[src/rtl/memory_dumper_pkg.sv]
// Shared types and constants for the memory dumper.
// Optional feature macro: MEMORY_DUMPER_CHECKSUM_EN (adds the CSUM state).
package memory_dumper_pkg;

   localparam int unsigned BYTES_PER_WORD = 4;

`ifdef MEMORY_DUMPER_CHECKSUM_EN
   typedef enum logic [2:0] {
      IDLE,
      REQ,
      SEND,
      CSUM,
      DONE
   } dump_state_t;
`else
   typedef enum logic [2:0] {
      IDLE,
      REQ,
      SEND,
      DONE
   } dump_state_t;
`endif

endpackage

[src/rtl/memory_dumper.sv]
// memory_dumper: reads a range of 32-bit words from a memory read port and
// streams them MSB-first as bytes over the UART transmit handshake.
// Optional feature macro: MEMORY_DUMPER_CHECKSUM_EN appends one byte holding
// the 8-bit modular sum of all data bytes sent.
module memory_dumper
   import memory_dumper_pkg::*;
#(
   parameter int unsigned COUNT_WIDTH = 16
) (
   input  logic                   clk,
   input  logic                   reset,
   input  logic                   start,
   input  logic [31:0]            base_addr,
   input  logic [COUNT_WIDTH-1:0] word_count,
   output logic                   busy,
   output logic                   done,
   output logic [31:0]            mem_out_addr,
   output logic                   mem_out_valid,
   input  logic [31:0]            mem_out_data,
   input  logic                   mem_out_ready,
   output logic [7:0]             uart_in_data,
   output logic                   uart_in_valid,
   input  logic                   uart_in_ready
);

`ifdef MEMORY_DUMPER_CHECKSUM_EN
   localparam dump_state_t TAIL = CSUM;
`else
   localparam dump_state_t TAIL = DONE;
`endif

   dump_state_t            state;
   dump_state_t            state_next;
   logic [31:0]            addr;
   logic [31:0]            word;
   logic [COUNT_WIDTH-1:0] remaining;
   logic [1:0]             byte_idx;
   logic [7:0]             cur_byte;
   logic                   last_byte;
`ifdef MEMORY_DUMPER_CHECKSUM_EN
   logic [7:0]             csum;
`endif

   assign last_byte = (byte_idx == 2'(BYTES_PER_WORD - 1));

   // Big-endian byte select: byte 0 is the most significant byte of the word.
   always_comb begin
      cur_byte = word[31:24];
      case (byte_idx)
         2'd0: cur_byte = word[31:24];
         2'd1: cur_byte = word[23:16];
         2'd2: cur_byte = word[15:8];
         2'd3: cur_byte = word[7:0];
      endcase
   end

   // State register.
   always_ff @(posedge clk or posedge reset) begin
      if (reset) state <= IDLE;
      else       state <= state_next;
   end

   // Next-state and handshake outputs; both handshakes are owned by distinct states.
   always_comb begin
      state_next    = state;
      busy          = (state != IDLE);
      done          = 1'b0;
      mem_out_addr  = addr;
      mem_out_valid = 1'b0;
      uart_in_valid = 1'b0;
      uart_in_data  = cur_byte;
      case (state)
         IDLE: begin
            if (start) state_next = (word_count == '0) ? TAIL : REQ;
         end
         REQ: begin
            mem_out_valid = 1'b1;
            if (mem_out_ready) state_next = SEND;
         end
         SEND: begin
            uart_in_valid = 1'b1;
            if (uart_in_ready && last_byte)
               state_next = (remaining != COUNT_WIDTH'(1)) ? REQ : TAIL;
         end
`ifdef MEMORY_DUMPER_CHECKSUM_EN
         CSUM: begin
            uart_in_valid = 1'b1;
            uart_in_data  = csum;
            if (uart_in_ready) state_next = DONE;
         end
`endif
         DONE: begin
            done       = 1'b1;
            state_next = IDLE;
         end
         default: state_next = IDLE;
      endcase
   end

   // Datapath: latch the request, capture read data, advance byte/word counters.
   always_ff @(posedge clk or posedge reset) begin
      if (reset) begin
         addr      <= '0;
         word      <= '0;
         remaining <= '0;
         byte_idx  <= '0;
`ifdef MEMORY_DUMPER_CHECKSUM_EN
         csum      <= '0;
`endif
      end else begin
         case (state)
            IDLE: begin
               if (start) begin
                  addr      <= base_addr;
                  remaining <= word_count;
`ifdef MEMORY_DUMPER_CHECKSUM_EN
                  csum      <= '0;
`endif
               end
            end
            REQ: begin
               if (mem_out_ready) begin
                  word     <= mem_out_data;
                  byte_idx <= '0;
               end
            end
            SEND: begin
               if (uart_in_ready) begin
                  byte_idx <= byte_idx + 2'd1;
`ifdef MEMORY_DUMPER_CHECKSUM_EN
                  csum     <= csum + cur_byte;
`endif
                  if (last_byte) begin
                     addr      <= addr + 32'd4;
                     remaining <= remaining - COUNT_WIDTH'(1);
                  end
               end
            end
            default: ;
         endcase
      end
   end

endmodule

[config.mk]
export PLATFORM = ihp-sg13g2
export DESIGN_NAME = memory_dumper
export DESIGN_NICKNAME = d
export VERILOG_FILES = /design/src/rtl/memory_dumper_pkg.sv /design/src/rtl/memory_dumper.sv
export SDC_FILE = /design/constraint.sdc
export NUM_CORES = 1
export LEC_CHECK = 0
export ABC_CLOCK_PERIOD_IN_PS = 3350
export BUFFER_PORTS_ARGS = -buffer_cell sg13g2_buf_2
export CAP_MARGIN = 20
export CELL_PAD_IN_SITES_DETAIL_PLACEMENT = 1
export CELL_PAD_IN_SITES_GLOBAL_PLACEMENT = 2
export CORE_MARGIN = 35
export CORE_UTILIZATION = 38
export CTS_CLUSTER_DIAMETER = 50
export DETAILED_ROUTE_END_ITERATION = 7
export GPL_TIMING_DRIVEN = 0
export PLACE_DENSITY_LB_ADDON = 0.1
export SLEW_MARGIN = 15
export SYNTH_ARGS = -nofsm -noshare
export SYNTH_HDL_FRONTEND = slang
export SYNTH_SLANG_ARGS = --single-unit
[constraint.sdc]
create_clock -name clk -period 3.35 [get_ports clk]
set_input_delay 0.335 -clock clk [delete_from_list [all_inputs] [get_ports clk]]
set_output_delay 0.335 -clock clk [all_outputs]
set_load 0.02 [all_outputs]
Word-level counts from Yosys, hierarchy flattened

Cells that the tools add are included.

Bits in registers: 85
Bits of input ports: 85
Output and inout bits: 44

Add/sub/neg operators: 3
Equal/unequal tests: 12
Reductions and logical operators: 11
Multiplexer cells: 21

Operators by type and width:

| operator                                                             | count |
|---|---|
| 32-bit two-way mux                                                   | 3 |
| 32-bit one-hot mux with 2 select lines                               | 1 |
| 16-bit two-way mux                                                   | 3 |
| 32-bit by 3-bit adder with 32-bit output, second input constant      | 1 |
| 16-bit one-hot mux with 2 select lines                               | 1 |
| 8-bit one-hot mux with 4 select lines                                | 1 |
| 16-bit zero test                                                     | 1 |
| 16-bit by 1-bit != test with 1-bit output, second input constant     | 1 |
| 16-bit by 1-bit subtractor with 16-bit output, second input constant | 1 |
| 2-bit != test, second input constant                                 | 5 |
| 3-bit two-way mux                                                    | 3 |
| 3-bit one-hot mux with 3 select lines                                | 1 |
| 2-bit two-way mux                                                    | 4 |
| 3-bit by 2-bit == test with 1-bit output, second input constant      | 2 |
| 3-bit AND reduction                                                  | 2 |
| 2-bit == test, second input constant                                 | 2 |
| 2-bit one-hot mux with 2 select lines                                | 1 |
| 4-bit AND reduction                                                  | 1 |
| 2-bit nonzero test                                                   | 2 |
| 3-bit by 1-bit == test with 1-bit output, second input constant      | 1 |
| 3-bit zero test                                                      | 1 |
| 1-bit two-way mux                                                    | 3 |
| 3-bit nonzero test                                                   | 1 |
| 2-bit by 1-bit adder with 2-bit output, second input constant        | 1 |
| other kinds (4)                                                      | 4 |

Logic depth before layout (Yosys ltp)

Gate-level depths: netlist (run 1).

Word-level depth: 4
Mapped depth: 8
Depth with buffers taken out: 6

Least setup slack after synthesis (run 1)

No wires, ideal clock.

Path type: register to register
Start: reg addr[2] (netlist: mem_out_addr[2])
End: reg addr[19] (netlist: mem_out_addr[19])
Period minus slack after synthesis: 1259 ps
Stages on the path, launching flop included: 7
Required time: 3223 ps
Setup time: 127 ps
Data arrival time: 1131 ps
Slack: 2091 ps
Cell sequence: dfrbpq_1 > nand4_1 > buf_2 > nor4_2 > nand4_1 > o21ai_1 > a22oi_1

Cells in the longest elaborated chain, start to end: 4

RTL lines:

| what                                     | line                 | RTL |
|---|---|---|
| from (decl)                              | memory_dumper.sv:34  | `logic [31:0] addr;` |
| from (signal assigned)                   | memory_dumper.sv:114 | `addr <= base_addr;` |
| from (signal assigned)                   | memory_dumper.sv:134 | `addr <= addr + 32'd4;` |
| 32-bit by 3-bit adder with 32-bit output | memory_dumper.sv:134 |  |
| 32-bit two-way mux                       | memory_dumper.sv:133 | `if (last_byte) begin` |
| 32-bit two-way mux                       | memory_dumper.sv:128 | `if (uart_in_ready) begin` |
| 32-bit one-hot mux with 2 select lines   | memory_dumper.sv:111 | `case (state)` |

Every way passes these cells. The select of a mux whose other input is x is not followed.
A chain may end at the register's enable or synchronous reset.

Final worst setup path (run 1)

Start: reg state[0]
End: out uart_in_valid

Cells in the longest elaborated chain, start to end: 2

RTL lines:

| what                                     | line                | RTL |
|---|---|---|
| from (decl)                              | memory_dumper.sv:32 | `dump_state_t state;` |
| from (signal assigned)                   | memory_dumper.sv:60 | `else state <= state_next;` |
| 3-bit by 2-bit == test with 1-bit output | memory_dumper.sv:72 | `case (state)` |
| 1-bit two-way mux                        | memory_dumper.sv:72 |  |
| to (decl)                                | memory_dumper.sv:22 | `output logic uart_in_valid,` |

Every way passes these cells.

==> results of run 1 <==
sequential cells by signal, summed over array words and instances (netlist names):
| register | flops |
|---|---|
| remaining | 16 |
| mem_out_addr | 32 |
| word | 32 |
| state | 2 |
| byte_idx | 2 |
report_power, final:
| group | switching, uW | total [uW] | internal, uW |
|---|---|---|---|
| registers | 274 | 2300 | 2030 |
| logic | 1090 | 1870 | 776 |
| clock network | 352 | 1080 | 725 |
stage by stage:
stage           util  setup WS, ps  cells  total power (uW)
2_1_floorplan      -          1350    494              3380
3_3_place_gp   0.450           627    622              4070
3_5_place_dp   0.465          1360    666              4190
4_1_cts        0.503          1030    695              5280
5_1_grt        0.503           939    695              5530
6_report       0.503          1110    695              5250
kinds of logic (layout without fill, tap and decap cells):
group / Yosys count / count (layout)
muxes: 45 / 45
DFF: 84 / 84
AOI/OAI and AO/OA: 131 / 131
buffers and inverters: 65 / 266
and+or+nand+nor: 169 / 169
placed cells by master, fill, tap and decap left out:
cell type | Yosys | routed
a221oi_1 | 9 | 9
or2_1 | 6 | 6
or3_1 | 2 | 2
a21o_1 | 11 | 11
buf_8 | 0 | 1
or4_1 | 1 | 1
inv_1 | 27 | 39
nor3_2 | 1 | 1
a21oi_1 | 32 | 32
nor2b_1 | 8 | 8
o21ai_1 | 61 | 61
and3_1 | 4 | 4
and4_1 | 9 | 9
nor4_2 | 3 | 3
nand2b_1 | 6 | 6
buf_16 | 0 | 16
nor4_1 | 10 | 10
dfrbpq_1 | 84 | 84
nand4_1 | 17 | 17
nor3_1 | 18 | 18
buf_1 | 25 | 69
and2_1 | 11 | 11
mux2_1 | 37 | 37
mux4_1 | 8 | 8
nor2_1 | 27 | 27
nand3_1 | 22 | 22
nand2_1 | 24 | 24
a22oi_1 | 18 | 18
buf_2 | 13 | 141
area by class of cell:
type / instances / area (um^2)
Multi-Input combinational cell: 345 / 3900
Inverter: 27 / 147
Fill cell: 1462 / 10600
Buffer: 38 / 299
Clock buffer: 17 / 749
Timing Repair Buffer: 172 / 1480
Clock inverter: 12 / 65.3
Sequential cell: 84 / 4120
metal layers:
metal   share of wire  wire length [um]  vias to the layer above
Metal5        0.00054                15                        -
Metal4          0.016               456                        2
Metal3           0.46             12800                       92
Metal2           0.52             14600                     2307
Metal1              -                 -                     2278
cells in the mapped netlist (13+ instances only):
cell      count  area [um^2]
mux2_1       37          671
a21oi_1      32          290
nor3_1       18          163
nand4_1      17          185
buf_2        13          118
nor2_1       27          196
dfrbpq_1     84         4120
nand2_1      24          174
buf_1        25          181
a22oi_1      18          195
nand3_1      22          200
o21ai_1      61          553
inv_1        27          147
worst max path at each step:
stage	start	to	cells after the start
detailed placement	state[0]	uart_in_valid	9
finish	state[0]	uart_in_valid	9
global placement	reset	mem_out_addr[16]	2
floorplan	reset	byte_idx[0]	1
CTS	state[0]	uart_in_valid	9
global route	state[0]	uart_in_valid	9
==> results.md, run 1 <==
* Run status: finished with violations
* Failing checks: max-fanout violations
* Post-route clock period utilization at 0.667
* Clk Tree Root Cell: buf_8
* Synth Cell Area at 8460 um^2
* Antenna violations before repair at 0
* Placer Congestion at around 0.54
* Fmax at between 0.4 and 0.5 GHz
* Pwr dens at 488 nW/um^2
* Critical path's slowest cell: buf_1
* Cell mode on critical path: buf_1
* Antenna violation net count after detailed routing at 0
* Tap cell count at 0
* Clk sink count at 84
* Ant diodes at 0
* Synth unique cells at 27
* Initial core utilization at 0.396
* DP Area at around 10000 um^2
* Worst slew margin at 0.833
* Layout Nets at 770
* Cts repair resizes at 0
* Combinational family with the most area after synthesis: simple AND/OR/NAND/NOR gates
* GRT Max-Usage Layer: Metal2
* Skew final at roughly 15 ps
* Wire per inst at ~40 um
* Worst hold stages at 2
* Worst Tran Pin Value at roughly 420 ps
* CTS Buf Count at 17
* GRT Metal4 Usage at 0
* Synthesized instance count at just under 500
* Number of DRC markers in iteration 0 at around 310
* Worst Path Required at 3010 ps
* CTS max path bufs at 2
* Compound-gate portion of the synthesized area at 0.155
* Worst-case hold path end point: state[0]
* # DRC at 0
* Post-layout instance area at 10,800 um^2
* Minimum clock period at between 2000 and 2500 ps
* Gr ovfl total at 0
* Max VDD drop at 5110 uV
* # rows at 38
* Metal3 usage at 0.125
* CP Class: register to primary output
* Worst hold path class: input port to register
* Routed WL at approximately 28 mm
* First-pass GRT wire length at between 30 and 40 mm
* Final-report setup violation count at 0
* Core ar. at 21,400 um^2
* Postcts setup bufs at 0
* Ys flop type: dfrbpq_1
* Clock slew at reported path FFs at ~30 ps
* Vias in the first global route at 4,964
* Setup crit end kind: primary output
* Simple-Gate Fraction of Synth Area at 0.190
* CP Launch Type: register
* H-tree Lvls at 4
* Reg2reg setup slack at between 1500 and 2000 ps
* Cell family with most CP delay: buffers and inverters
* IO Pins at ~130
* CP max FO at 8
* Net count after synthesis at 579
* R2r endpoint: remaining[14]
* Max-cap violation count at 0
* WHS at approximately 200 ps
* Critical-path cell list: buf_1 > nand2b_1 > buf_2 > buf_1 > inv_1 > buf_1 > buf_2 > buf_1 > buf_2
* Cells on worst reg2reg path at 11
* Dpl hpwl at approximately 22 mm
* Pins over their fanout limit at 1
* R2r startpoint: state[0]
* Metal2 usage at 0.179
* Area grow syn2layout at 27.1%
* Fraction of synthesized cell area in xor and xnor cells at 0
* FF+latch count, synth at between 80 and 90
* Share of the yosys chip area belonging to registers at 0.487
* DR pass1 iterations at 4
* Vias/cell at approximately 6.7
* Chip Width at between 200 and 250 um
* Cts hold-fix bufs at 0
* Mux cell area share after synthesis at 0.115
* Via count at 4,679
* YS warnings at 1
* Die Y-Extent at 219 um
* Max stage delay on crit path at around 250 ps
* Worst EP arrival at approximately 1900 ps
* CTS tree: built
* Leak at approximately 0.66 uW
* Setup TNS at 0 ps
* Clk Latency, worst-skew pair at about 300 ps
* Pin count of the biggest net entering global routing at 17
* Buffers plus inverters on the worst setup path at 8
* Fraction of layout cells with a size suffix above 1 at 0.233
* Hold path startpoint: mem_out_ready
* Final hold viol count at 0
* IO buf count at about 130
* Gr usage total at 0.0746
* Syn Area/Cell at around 17 um^2
* Max-slew violation count at 0
* Die Area at slightly below 50,000 um^2
* Unrepaired setup endpoints after global routing: no
Note: power is estimated with default switching activity, not from simulation.
==> run 2, diff against run 1 <==
ABC_AREA = 1   (was not set)
ABC_CLOCK_PERIOD_IN_PS = 2100   (was 3350)
CORE_UTILIZATION = 34   (was 38)
clock period = 2.1 ns   (was 3.35 ns; I/O delays follow)
==> run 2 against run 1 <==
Compared with the run above:
- the run ends with max-fanout violations, negative setup slack unresolved
- synthesized area shrank 4.5%
- core utilization shrank 4.0 points
- global-route usage shrank 0.50 points
- largest power group unchanged
- worst setup slack lost 1200 ps
- power grew 66%
- combinational power grew 77%
- clock power grew 58%
- via count shrank 5.2%
- critical path type is now register to register
- sequential power grew 60%
- synthesized cell count grew 4.0%
- critical path depth grew 8
- die area grew 4.6%
==> results.md, run 2 <==
* Commonest non-fill, non-tap cell in the layout: buf_2
* GRT Metal4 Usage at 0.00178 (+0.00178)
* Net count after synthesis at 599 (+3.5%)
* Pint at 5820 uW (+65%)
* Leak at 0.787 uW (+18%)
* Metal2 usage at 0.173 (-0.00679)
* Synth Cell Area at 8080 um^2 (-4.5%)
* Skew final at 5.02 ps (-10.2 ps)
* Area grow syn2layout at 33.4%
* Count leader, synth: dfrbpq_1
* # fillers at 1,653 (+13%)
* CP Class: register to register
* Final hold viol count at 0 (unchanged)
* Die Y-Extent at 224 um (+2.3%)
* Worst hold path class: input port to register
* Synth unique cells at 25 (-7.4%)
* Pin count of the biggest net entering global routing at 17 (unchanged)
* Pins over their fanout limit at 1 (unchanged)
* Gate power share at 0.380 (+0.024)
* Switching Share at 0.331 (+0.00364)
* Routed WL at 26.5 mm (-4.7%)
* Reg2reg setup slack at -120 ps (-1640 ps)
* Max VDD drop at 8260 uV (+62%)
* Max-slew violation count at 0 (unchanged)
* Final-report setup violation count at 7 (+7)
* Syn Area/Cell at 15.7 um^2 (-8.2%)
* Worst Tran Pin Value at 450 ps (+32.6 ps)
* CTS Buf Count at 17 (unchanged)
* Placer Congestion at 0.535 (-1.1%)
* Clock slew at reported path FFs at 30 ps (about the same)
* CP Launch Type: register
* Layout Nets at 808 (+4.9%)
* Die Area at 50,200 um^2 (+4.6%)
* Chip Width at 224 um (+2.3%)
* IO Pins at 129 (unchanged)
* Setup TNS at -606 ps (-606 ps)
* DP Area at 9530 um^2 (-4.1%)
* # DRC at 0 (unchanged)
* Switching power at 2880 uW (+68%)
* Synthesized instance count at 514 (+4.0%)
* Ant diodes at 0 (unchanged)
* Largest area contributor in the netlist: dfrbpq_1
* CTS max path bufs at 2 (unchanged)
* FF+latch count, synth at 84 (unchanged)
* # rows at 40 (+5.3%)
* DR pass1 iterations at 4 (unchanged)
* Number of DRC markers in iteration 0 at 200 (-36%)
* Fraction of layout cells with a size suffix above 1 at 0.269 (+0.0357)
* Clk Tree Root Cell: buf_8
* GRT Max-Usage Layer: Metal2
* Setup crit end kind: register
* Share of the yosys chip area belonging to registers at 0.509 (+0.0230)
* Most frequent cells in the layout: buf_2 (137), dfrbpq_1 (80), o21ai_1 (71)
* Vias/cell at 6.05 (-10%)
* Core ar. at 23,300 um^2 (+9.0%)
* Post-layout instance area at 10,800 um^2 (+0.24%)
* Ys flop type: dfrbpq_1
* Synth top area cells: dfrbpq_1 (51%), o21ai_1 (8.0%), mux2_1 (7.9%)
* Tap cell count at 0 (unchanged)
* Setup WS post-layout at -116 ps (-1230 ps)
* Dpl hpwl at 21.2 mm (-4.9%)
* Gr usage total at 0.0696 (-0.00500)
* Area of the multi-input gates at 3560 um^2 (-8.6%)
* Seq pwr share at 0.423 (-0.016)
* Worst Path Required at 2290 ps (-720 ps)
* Antenna violations before repair at 0 (unchanged)
* Antenna violation net count after detailed routing at 0 (unchanged)
* Minimum clock period at 2220 ps
* Share of the synthesized area in the top cell type at 0.509 (+0.0230)
* Max-cap violation count at 0 (unchanged)
* YS warnings at 1 (unchanged)
* Worst EP arrival at 2400 ps (+500 ps)
* Unrepaired setup endpoints after global routing: yes
* CP max FO at 7 (-1)
* Wire per inst at 36.2 um (-9.6%)
* First-pass GRT wire length at 38.7 mm (-2.7%)
* CTS tree: built
* Clock power frac at 0.196 (-0.009)
* Failing checks: max-fanout violations, negative setup slack
* Pwr dens at 808 nW/um^2 (+65%)
* H-tree Lvls at 4 (unchanged)
* Most common library cells after synthesis: dfrbpq_1 (84), o21ai_1 (71), nand2_1 (68)
* Gr ovfl total at 0 (unchanged)
* Run status: finished with violations
* Via count at 4,438 (-5.2%)
* Metal3 usage at 0.111 (-0.0138)
* Post-route clock period utilization at 1.06
* Fmax at 0.451 GHz
* Worst slew margin at 0.820 (-0.0130)
* Initial core utilization at 0.347 (-0.0490)
* Vias in the first global route at 4,822 (-2.9%)
* IO buf count at 128 (unchanged)
* Clk Latency, worst-skew pair at 300 ps (about the same)
* Register area at 4120 um^2 (+0.18%)
* Clk sink count at 84 (unchanged)
==> run 2: metrics by stage <==
step / cells / power (uW) / hold WS (ps) / utilization / setup WS (ps)
finish: 733 / 8710 / 93.4 / 0.463 / -116
global route: 733 / 9240 / 73.0 / 0.463 / -357
CTS: 739 / 8660 / 72.4 / 0.459 / -213
detailed placement: 682 / 6750 / 292 / 0.409 / -997
global placement: 642 / 6520 / 282 / 0.397 / -947
floorplan: 514 / 5400 / 268 / - / -372
==> run 2: layout make-up <==
type	instances	area share
repair buffers	191	0.166
clock buffers	17	0.0695
clock inverters	12	0.00606
flip-flops and latches	84	0.382
multi-input cells	350	0.330
plain buffers	23	0.0165
inverters	56	0.0286
==> run 2: logic make-up (layout without fill, tap and decap cells) <==
kind of cell | count (synthesis) | in the layout | share of synthesized area
buffers and inverters | 80 | 299 | 0.0598
AOI/OAI and AO/OA | 139 | 139 | 0.165
muxes | 35 | 35 | 0.0786
DFF | 84 | 84 | 0.509
and+or+nand+nor | 171 | 171 | 0.178
xor gates and xnor gates | 5 | 5 | 0.00899
==> run 2: per-layer routing <==
metal / up-vias / routed length (um)
Metal1: 2273 / -
Metal5: - / 3
Metal2: 2111 / 14300
Metal3: 52 / 11800
Metal4: 2 / 398
==> run 2: final timing paths <==
check / startpoint / endpoint / depth (start not counted)
max: mem_out_addr[4] / mem_out_addr[28] / 17
min: base_addr[2] / mem_out_addr[2] / 3
max reg2reg: mem_out_addr[4] / mem_out_addr[28] / 17
min reg2reg: remaining[11] / remaining[11] / 2
max in group asynchronous: reset / mem_out_addr[10] / 6
min in group asynchronous: reset / word[6] / 4
==> run 2: critical path, stage by stage, from the launching register on <==
cell      delay (ps)
dfrbpq_2         190
inv_2             40
nor3_2           130
nand4_1          210
nor3_2           130
nand4_1          170
nor3_2           130
nand4_1          200
nor3_2           140
nand4_1          110
buf_2            120
nor3_2            90
buf_8            100
nand3_1          110
nand2_1           60
nand3_1           70
nand2_1           60
nand2_2           40
==> run 2: repair_timing <==
item,CTS,global route
resized for setup,36,24
setup endpoints to repair,48,44
setup buffers,48,7
pin swaps,14,15
gates cloned,0,0
hold buffers,0,0
==> run 2: power by group through the flow <==
stage	combinational, uW	clock (uW)	sequential, uW
6_report	3310	1710	3690
3_3_place_gp	2850	0	3670
2_1_floorplan	1650	0	3760
3_5_place_dp	3070	0	3680
4_1_cts	3250	1740	3670
5_1_grt	3670	1810	3760
==> run 3, diff against run 2 <==
CORE_ASPECT_RATIO = 1.25   (was not set)
==> run 3 against run 2 <==
Compared with the run above:
- the run still ends with max-fanout violations, negative setup slack unresolved
- flip-flop and latch count is the same
- worst hold slack improved by 3.3 ps
- critical path depth up 2
- clock skew increased by 7.6 ps
- highest routed layer is now Metal4
- cell count rose by 0.95%
- die area grew 0.27%
- sequential share of layout area fell by 0.099 points
==> results.md, run 3 (synthesis gave the netlist of run 2 again) <==
* Core Util, Final at 0.472 (+0.00919)
* Worst slew margin at 0.836 (+0.0155)
* Cts hold-fix bufs at 0 (unchanged)
* Worst Tran Pin Value at 412 ps (-38.8 ps)
* Die Area at 50,400 um^2 (+0.27%)
* Leak at 0.758 uW (-3.7%)
* Tap cell count at 0 (unchanged)
* Total Power at 8660 uW (-0.60%)
* Post-route clock period utilization at 1.04 (-0.0103)
* Chip Width at 208 um (-7.3%)
* Area of the multi-input gates at 3550 um^2 (-0.31%)
* Wire per inst at 35.6 um (-1.8%)
* CTS tree: built
* DR pass1 iterations at 4 (unchanged)
* Final-report setup violation count at 7 (unchanged)
* Clock slew at reported path FFs at 30 ps (about the same)
* Die Y-Extent at 242 um (+8.1%)
* Final hold viol count at 0 (unchanged)
* Reg2reg setup slack at -90 ps (+20 ps)
* Failing checks: max-fanout violations, negative setup slack
* Fraction of layout cells with a size suffix above 1 at 0.268 (-0.00119)
* Placer Congestion at 0.551 (+3.0%)
* Clk Tree Root Cell: buf_8
* # fillers at 1,613 (-2.4%)
* Via count at 4,491 (+1.2%)
* R2r startpoint: mem_out_addr[3]
* Max VDD drop at 12,600 uV (+52%)
* H-tree Lvls at 4 (unchanged)
* # DRC at 0 (unchanged)
* Most frequent cells in the layout: buf_2 (138), dfrbpq_1 (79), buf_1 (71), o21ai_1 (71)
* Gate power share at 0.377 (-0.003)
* Pins over their fanout limit at 1 (unchanged)
* Worst EP arrival at 2360 ps (-40 ps)
* Vias in the first global route at 4,842 (+0.41%)
* Clk sink count at 84 (unchanged)
* IO Pins at 129 (unchanged)
* IO buf count at 128 (unchanged)
* Max-cap violation count at 0 (unchanged)
* Worst Path Required at 2260 ps (-30 ps)
* Hold path startpoint: base_addr[3]
* # rows at 44 (+10%)
* R2r endpoint: mem_out_addr[25]
* CP Launch Type: register
* Minimum clock period at 2190 ps (-21.7 ps)
* Setup WS post-layout at -93.9 ps (+21.7 ps)
* Clk Latency, worst-skew pair at 300 ps (about the same)
* CP Class: register to register
* Worst hold path class: input port to register
* Number of DRC markers in iteration 0 at 269 (+35%)
* CP max FO at 3 (-4)
* CTS Buf Count at 17 (unchanged)
* Pin count of the biggest net entering global routing at 17 (unchanged)
* Dpl hpwl at 21.0 mm (-0.95%)
* Routed WL at 26.3 mm (-0.83%)
* Initial core utilization at 0.353 (+0.00582)
* Switching power at 2850 uW (-0.96%)
* Critical Path End: mem_out_addr[25]
* Core ar. at 22,900 um^2 (-1.7%)
* First-pass GRT wire length at 38.0 mm (-1.7%)
* Antenna violations before repair at 0 (unchanged)
* Max-slew violation count at 0 (unchanged)
* CTS max path bufs at 2 (unchanged)
* Cells on worst reg2reg path at 19 (+2)
* Run status: finished with violations
* Layout Nets at 815 (+0.87%)
* Pwr dens at 801 nW/um^2 (-0.90%)
* Setup crit end kind: register
* Register area at 4120 um^2 (about the same)
* Unrepaired setup endpoints after global routing: yes
* Worst slack at placement at -1120 ps (-122 ps)
* Switching Share at 0.330 (-0.00117)
* Area grow syn2layout at 33.8%
* Seq pwr share at 0.425 (+0.002)
* Crit path launch: mem_out_addr[3]
* Fmax at 0.456 GHz (+0.99%)
* Pint at 5800 uW (-0.43%)
* Commonest non-fill, non-tap cell in the layout: buf_2
* Gr usage total at 0.0695 (-0.000138)
* Ant diodes at 0 (unchanged)
* Gr ovfl total at 0 (unchanged)
* Vias/cell at 6.07 (+0.24%)
* Antenna violation net count after detailed routing at 0 (unchanged)
* Skew final at 12.6 ps (+7.57 ps)
* Clock power frac at 0.198 (+0.002)
-- run 3: what timing repair did --
action | 4_1_cts | 5_1_grt
setup buffers | 30 | 9
pin swaps | 15 | 18
endpoints found under the setup margin | 47 | 44
gates resized for setup | 35 | 22
-- run 3: stage by stage --
step	hold slack (ps)	area, um^2	instances	setup TNS [ps]
5_1_grt	61.5	10800	740	-1790
3_3_place_gp	280	9240	642	-57690
4_1_cts	74.7	10700	735	-1560
6_report	96.7	10800	740	-427
3_5_place_dp	287	9530	682	-29280
2_1_floorplan	268	8080	514	-2440
-- run 3: worst max-delay path: stages (launching register included) --
cell and delay (ps):
dfrbpq_2 190, nand2_2 60, nor3_2 140, nand4_1 120, buf_2 120, nor3_2 90
nand4_1 110, buf_2 110, nor3_2 100, nand4_1 170, nor3_2 120, nand4_1 110
buf_2 120, buf_8 80, nor2_2 70, buf_1 90, nor2_1 40, nor3_2 80
a21oi_1 60, o21ai_1 90
-- run 3: layer usage --
layer,global-route usage,wire [um],vias to the layer above
Metal5,0,0,-
Metal4,0.00217,1250,0
Metal3,0.110,11700,94
Metal2,0.172,13400,2118
Metal1,-,-,2279
-- run 3: how the worst min path moves through the flow --
| stage | end | slack [ps] | depth (start not counted) |
|---|---|---|---|
| after global routing | word[3] | 60 | 2 |
| final | mem_out_addr[3] | 100 | 3 |
| after global placement | remaining[11] | 280 | 2 |
| after CTS | mem_out_addr[0] | 70 | 2 |
| after detailed placement | remaining[11] | 290 | 2 |
| after floorplan | remaining[11] | 270 | 2 |
-- run 3: final cells by class --
class                   instances  area share
clock buffers                  17      0.0693
inverters                      56      0.0285
clock inverters                12     0.00604
repair buffers                198       0.170
multi-input cells             350       0.328
flip-flops and latches         84       0.381
plain buffers                  23      0.0164
-- run 3: power groups by stage --
stage	clock network [uW]	logic, uW	registers, uW
after floorplan	0	1650	3760
after global placement	0	2850	3670
after detailed placement	0	3060	3680
after CTS	1750	3250	3660
after global routing	1810	3640	3750
final	1720	3260	3680
